===== src/rtl/fm_422_444_if.sv =====
// ============================================================================
// Module   : fm_422_444_if
// Brief    : YCbCr 4:2:2 in / 4:4:4 out video bus for the chroma upsampler.
// Revision : 1.0
// ============================================================================
`default_nettype none

interface fm_422_444_if;
  logic       i_de;
  logic       i_hsync;
  logic       i_vsync;
  logic [7:0] i_y;
  logic [7:0] i_c;
  logic       o_de;
  logic       o_hsync;
  logic       o_vsync;
  logic [7:0] o_y;
  logic [7:0] o_cb;
  logic [7:0] o_cr;

  modport master (
    output i_de, i_hsync, i_vsync, i_y, i_c,
    input  o_de, o_hsync, o_vsync, o_y, o_cb, o_cr
  );

  modport slave (
    input  i_de, i_hsync, i_vsync, i_y, i_c,
    output o_de, o_hsync, o_vsync, o_y, o_cb, o_cr
  );
endinterface

`default_nettype wire


===== src/rtl/fm_422_444.sv =====
// ============================================================================
// Module   : fm_422_444
// Brief    : YCbCr 4:2:2 -> 4:4:4 chroma upsampler, fixed 4-cycle latency.
// Revision : 1.0
// ============================================================================
`default_nettype none

module fm_422_444 #(
  parameter bit P_INTERP = 1'b1
) (
  input  logic          clk_v,
  input  logic          rst_x,
  fm_422_444_if.slave   vid
);

  // Stage j holds the input sampled j cycles ago; stage 3 is the pixel being emitted.
  logic [4:1] de_q;
  logic [4:1] hs_q;
  logic [4:1] vs_q;
  logic [3:1] st_q;
  logic [3:1] ph_q;
  logic [7:0] y_q [1:3];
  logic [7:0] c_q [1:4];
  logic [7:0] y_out_q;
  logic [7:0] cb_q;
  logic [7:0] cr_q;

  logic       st_d;
  logic       ph_d;
  logic       nxt1;
  logic       nxt2;
  logic       prv;
  logic [7:0] cb_n;
  logic [7:0] cr_n;
  logic [7:0] cb_d;
  logic [7:0] cr_d;

  // floor((a+b)/2) without a 9-bit intermediate
  function automatic logic [7:0] avg2(input logic [7:0] a, input logic [7:0] b);
    return {1'b0, a[7:1]} + {1'b0, b[7:1]} + {7'd0, a[0] & b[0]};
  endfunction

  assign st_d = vid.i_de & ~de_q[1];
  assign ph_d = vid.i_de & de_q[1] & ~ph_q[1];

  assign nxt1 = de_q[2] & ~st_q[2];
  assign nxt2 = nxt1 & de_q[1] & ~st_q[1];
  assign prv  = de_q[4] & ~st_q[3];

  always_comb begin
    cb_d = 8'h00;
    cr_d = 8'h00;
    cb_n = nxt1 ? c_q[2] : c_q[4];
    cr_n = nxt2 ? c_q[1] : c_q[3];
    if (de_q[3]) begin
      if (!ph_q[3]) begin
        cb_d = c_q[3];
        if (nxt1)     cr_d = c_q[2];
        else if (prv) cr_d = c_q[4];
        else          cr_d = 8'h80;
      end else begin
        cb_d = P_INTERP ? avg2(c_q[4], cb_n) : c_q[4];
        cr_d = P_INTERP ? avg2(c_q[3], cr_n) : c_q[3];
      end
    end
  end

  always_ff @(posedge clk_v) begin
    if (rst_x) begin
      de_q    <= '0;
      hs_q    <= '0;
      vs_q    <= '0;
      st_q    <= '0;
      ph_q    <= '0;
      for (int i = 1; i <= 3; i++) y_q[i] <= 8'h00;
      for (int i = 1; i <= 4; i++) c_q[i] <= 8'h00;
      y_out_q <= 8'h00;
      cb_q    <= 8'h00;
      cr_q    <= 8'h00;
    end else begin
      de_q    <= {de_q[3:1], vid.i_de};
      hs_q    <= {hs_q[3:1], vid.i_hsync};
      vs_q    <= {vs_q[3:1], vid.i_vsync};
      st_q    <= {st_q[2:1], st_d};
      ph_q    <= {ph_q[2:1], ph_d};
      y_q[1]  <= vid.i_y;
      y_q[2]  <= y_q[1];
      y_q[3]  <= y_q[2];
      c_q[1]  <= vid.i_c;
      for (int i = 2; i <= 4; i++) c_q[i] <= c_q[i-1];
      y_out_q <= de_q[3] ? y_q[3] : 8'h00;
      cb_q    <= cb_d;
      cr_q    <= cr_d;
    end
  end

  assign vid.o_de    = de_q[4];
  assign vid.o_hsync = hs_q[4];
  assign vid.o_vsync = vs_q[4];
  assign vid.o_y     = y_out_q;
  assign vid.o_cb    = cb_q;
  assign vid.o_cr    = cr_q;

endmodule

`default_nettype wire


===== src/flat_wrapper.sv =====
// flat-port wrapper written by rule: the top's interface ports become plain ports
module fm_422_444_flat 
#(
  parameter bit P_INTERP = 1'b1
)
  (clk_v, rst_x, vid_i_de, vid_i_hsync, vid_i_vsync, vid_i_y, vid_i_c, vid_o_de, vid_o_hsync, vid_o_vsync, vid_o_y, vid_o_cb, vid_o_cr);
  fm_422_444_if vid_i ();
  input  logic clk_v;
  input  logic rst_x;
  input wire logic [$bits(vid_i.i_de)-1:0] vid_i_de;
  input wire logic [$bits(vid_i.i_hsync)-1:0] vid_i_hsync;
  input wire logic [$bits(vid_i.i_vsync)-1:0] vid_i_vsync;
  input wire logic [$bits(vid_i.i_y)-1:0] vid_i_y;
  input wire logic [$bits(vid_i.i_c)-1:0] vid_i_c;
  output wire logic [$bits(vid_i.o_de)-1:0] vid_o_de;
  output wire logic [$bits(vid_i.o_hsync)-1:0] vid_o_hsync;
  output wire logic [$bits(vid_i.o_vsync)-1:0] vid_o_vsync;
  output wire logic [$bits(vid_i.o_y)-1:0] vid_o_y;
  output wire logic [$bits(vid_i.o_cb)-1:0] vid_o_cb;
  output wire logic [$bits(vid_i.o_cr)-1:0] vid_o_cr;
  assign vid_i.i_de = vid_i_de;
  assign vid_i.i_hsync = vid_i_hsync;
  assign vid_i.i_vsync = vid_i_vsync;
  assign vid_i.i_y = vid_i_y;
  assign vid_i.i_c = vid_i_c;
  assign vid_o_de = vid_i.o_de;
  assign vid_o_hsync = vid_i.o_hsync;
  assign vid_o_vsync = vid_i.o_vsync;
  assign vid_o_y = vid_i.o_y;
  assign vid_o_cb = vid_i.o_cb;
  assign vid_o_cr = vid_i.o_cr;
  fm_422_444 #(.P_INTERP(P_INTERP)) u_core (.clk_v(clk_v), .rst_x(rst_x), .vid(vid_i));
endmodule

===== config.mk =====
export PLATFORM = asap7
export DESIGN_NAME = fm_422_444_flat
export DESIGN_NICKNAME = d
export VERILOG_FILES = /design/src/rtl/fm_422_444_if.sv /design/src/rtl/fm_422_444.sv /design/src/flat_wrapper.sv
export SDC_FILE = /design/constraint.sdc
export NUM_CORES = 1
export LEC_CHECK = 0
export BUFFER_PORTS_ARGS = -buffer_cell BUFx2_ASAP7_75t_R
export CAP_MARGIN = 20
export CORE_UTILIZATION = 46
export CORNER = TC
export DETAILED_ROUTE_END_ITERATION = 7
export HOLD_SLACK_MARGIN = 3.0
export PLACE_DENSITY = 0.67
export SLEW_MARGIN = 25
export SYNTH_ARGS = -nofsm -noshare
export SYNTH_HDL_FRONTEND = slang
export SYNTH_SLANG_ARGS = --single-unit

===== constraint.sdc =====
# times in ps, capacitances in fF
create_clock -name clk_v -period 709 [get_ports clk_v]
set_clock_uncertainty 10 [all_clocks]
set_input_delay 0 -clock clk_v [delete_from_list [all_inputs] [get_ports clk_v]]
set_output_delay 0 -clock clk_v [all_outputs]
set_load 2 [all_outputs]

==> out/metrics.yaml <==
status: "completed"
p_total_uw: 303.9
ir_worst_vdd_v: 0.002004
crit_start: "u_core.st_q[2]"
p_leak_uw: 0.06166
critPathKind: "register to register"
final_nets: 542
syn_inst: 397
postCtsSetupRepairBufs: 0
clock_path_buffers: 2
synth_seq_cells: 98
initial_core_util: 0.4782
power_density_nw_per_um2: 4353
syn_nets: 422
worstHoldEndpoint: "u_core.y_q[1][1]"
post-route-drc-count: 0
grt_pass1_wl_mm: 1.492
grt_pass1_vias: 3385
synth_top_area_cell: "DFFHQNx1"
p_int_uw: 230.4
fin_util: 0.5840
fill_cells: 573
syn_area_sq_um: 57.17
yosysUniqueCellTypes: 33
root_buffer: "BUFx4"
syn_avg_cell_area_sq_um: 0.1440
final_common_cell: "BUFx2"
report.final.slew_viol_count: 0
ctsHtreeMaxLevel: 3
syn_to_final_growth_pct: 22.14
grt.overflow.total: 0
io_pins: 48
wire_per_inst_microns: 1.502
rsz0062_at_grt: "false"
wl_m4_microns: 60
grt_max_degree: 53
yosysTopAreaCellShare: 0.4999
m2_length_microns: 364
p_clk_frac: 0.354
die_h_microns: 13.15
fin_tns_setup_ps: 0
cts_inserted_buffers: 9
cap_viol_max_count: 0
io_buffers: 47
fin_area_sq_um: 69.82
layout-drive-gt1-share: 0.4655
gp_congestion: 0.5466
hp-start: "vid_i_y[1]"
vias: 3510
ff2ff_setup_slack_ps: 202
drt_iter0_drc: 98
reg2reg_from: "u_core.st_q[2]"
fin_crit_sh: 0.7153
path_depth: 13
fp-row-count: 40
seq_area_frac_synth: 0.4999
place_area_sq_um: 61.16
setup_viol_count_final: 0
diodes: 0
clock.fmax_mhz: 1972
slew_headroom: 0.3243
fp.dieW_microns: 13.15
post-dp-hpwl_microns: 607
clkTransAtPathRegs_ps: 31
hold_viol_final: 0
p_comb_frac: 0.083
crit_fanout: 12
crit_slowest_cell: "DFFHQNx1"
cp_cell_sequence: "AND2x2, AND2x2, NAND2x1, OA21x2, FAx1, INVx1, FAx1, MAJx2, OR5x1, OA21x2, MAJx2, OA21x2, OA211x2"
worst_path_largest_cell_delay_ps: 94
first_pass_iters: 4
top_layer: "M5"
p_sw_frac: 0.2419
r2r-end: "u_core.vid.o_cr[6]"
cp_common_cell: "OA21x2"
p_switching_uw: 73.53
reg2reg_depth: 13
route.m3.wl_microns: 444
seqPwrFrac: 0.563
min_path_type: "primary input to register"
ant_nets: 0
post_drt_via_cell_ratio: 5.831
worst_setup_path_start_kind: "register"
worst_slew_pin_slew_ps: 216.2
final_cell_mix: "BUFx2, DFFHQNx1, NOR2x1, INVx1, AND2x2"
arrival_ps: 561
cts_tree: "done"
cpLargestDelayFamily: "simple AND/OR/NAND/NOR gates"
min_period_ps: 507.1
clock_latency_ps: 67
route.final.wire_length_microns: 904
crit_path_end_kind: "register"
core_area_sq_um: 119.6
track_usage: 0.06565
yosysWarnings: 3
required_ps: 763
hold_depth: 6
path_buf_inv: 1
netlist_top_cells_area: "DFFHQNx1, NOR2x1, OA21x2, AND2x2, INVx1"
clock_sinks: 98
dieArea_sq_um: 172.9
-- cell families after synthesis --
family                     share of synthesized area
AOI/OAI and AO/OA                             0.1423
adders and majority gates                    0.03264
and+or+nand+nor                               0.2140
buffers and inverters                        0.06631
DFF                                           0.4999
xor gates and xnor gates                     0.04489
-- Yosys cell counts --
cell	number
OA31x2	2
AOI22x1	1
OA21x2	22
NAND2x1	16
NOR2x1	63
XNOR2x2	8
OR3x1	5
FAx1	4
NOR2x2	1
AO31x2	2
XOR2x2	8
OAI21x1	7
INVx2	1
BUFx6f	2
AND4x1	4
AND2x4	1
AOI211x1	3
AND2x2	25
OA22x2	3
OR4x1	4
DFFHQNx1	98
AO32x1	2
AOI21x1	7
BUFx2	19
INVx1	43
MAJx2	8
OR5x1	1
OA211x2	12
OR2x2	2
AND3x1	13
BUFx3	2
NOR3x1	1
AO21x1	7
-- repair_timing --
item,in CTS,in global routing
hold buffers,81,3
hold endpoints to repair,31,3
resized for setup,0,0
-- tightest hold or removal path, stage by stage --
cell and delay, ps:
BUFx2 15, BUFx2 17, BUFx2 17, BUFx2 17, AND2x2 17, BUFx2 17
-- power by group through the flow --
stage / combinational, uW / clock (uW) / sequential (uW)
floorplan: 16.4 / 0 / 177
global placement: 17.4 / 0 / 178
detailed placement: 17.5 / 0 / 178
CTS: 24.8 / 109 / 171
global route: 26.5 / 114 / 172
finish: 25.2 / 108 / 171
-- registers in the layout, indices dropped and copies added (netlist names) --
name             count
u_core.vid.o_cr      8
u_core.st_q          3
u_core.ph_q          3
u_core.de_q          4
u_core.c_q          32
u_core.y_q          24
u_core.hs_q          4
u_core.vid.o_cb      8
u_core.vid.o_y       8
u_core.vs_q          4
-- routing by layer --
layer  vias up  track usage
M1        1500            -
M2        1819       0.1432
M3         150       0.1313
M4          41      0.02169
M5           0      0.02423
M6           0            0
M7           -            0
-- cell type report --
class	count	area (sq um)	area share
clock buffer	12	1.677	0.02401
clock inverter	4	0.8602	0.01232
sequential	98	28.58	0.4093
timing repair buffer	132	9.637	0.1380
inverter	44	1.939	0.02777
multi-input combinational	232	24.80	0.3552
tap	80	2.333	0.03341
-- stage by stage --
stage	setup WS (ps)	hold slack, ps	instances
2_1_floorplan	261.0	-6.709	397
4_1_cts	204.4	3.074	599
5_1_grt	187.3	3.015	602
3_5_place_dp	209.3	12.69	502
6_report	201.9	5.231	602
3_3_place_gp	218.5	12.60	502
-- worst max-delay path by stage --
stage	end	slack, ps
finish	u_core.vid.o_cr[6]	202
global route	u_core.vid.o_cr[6]	187
CTS	u_core.vid.o_cr[6]	204
detailed placement	u_core.vid.o_cr[6]	209
global placement	u_core.vid.o_cr[6]	218
floorplan	u_core.vid.o_cr[6]	261
(Power assumes the default switching activity.)
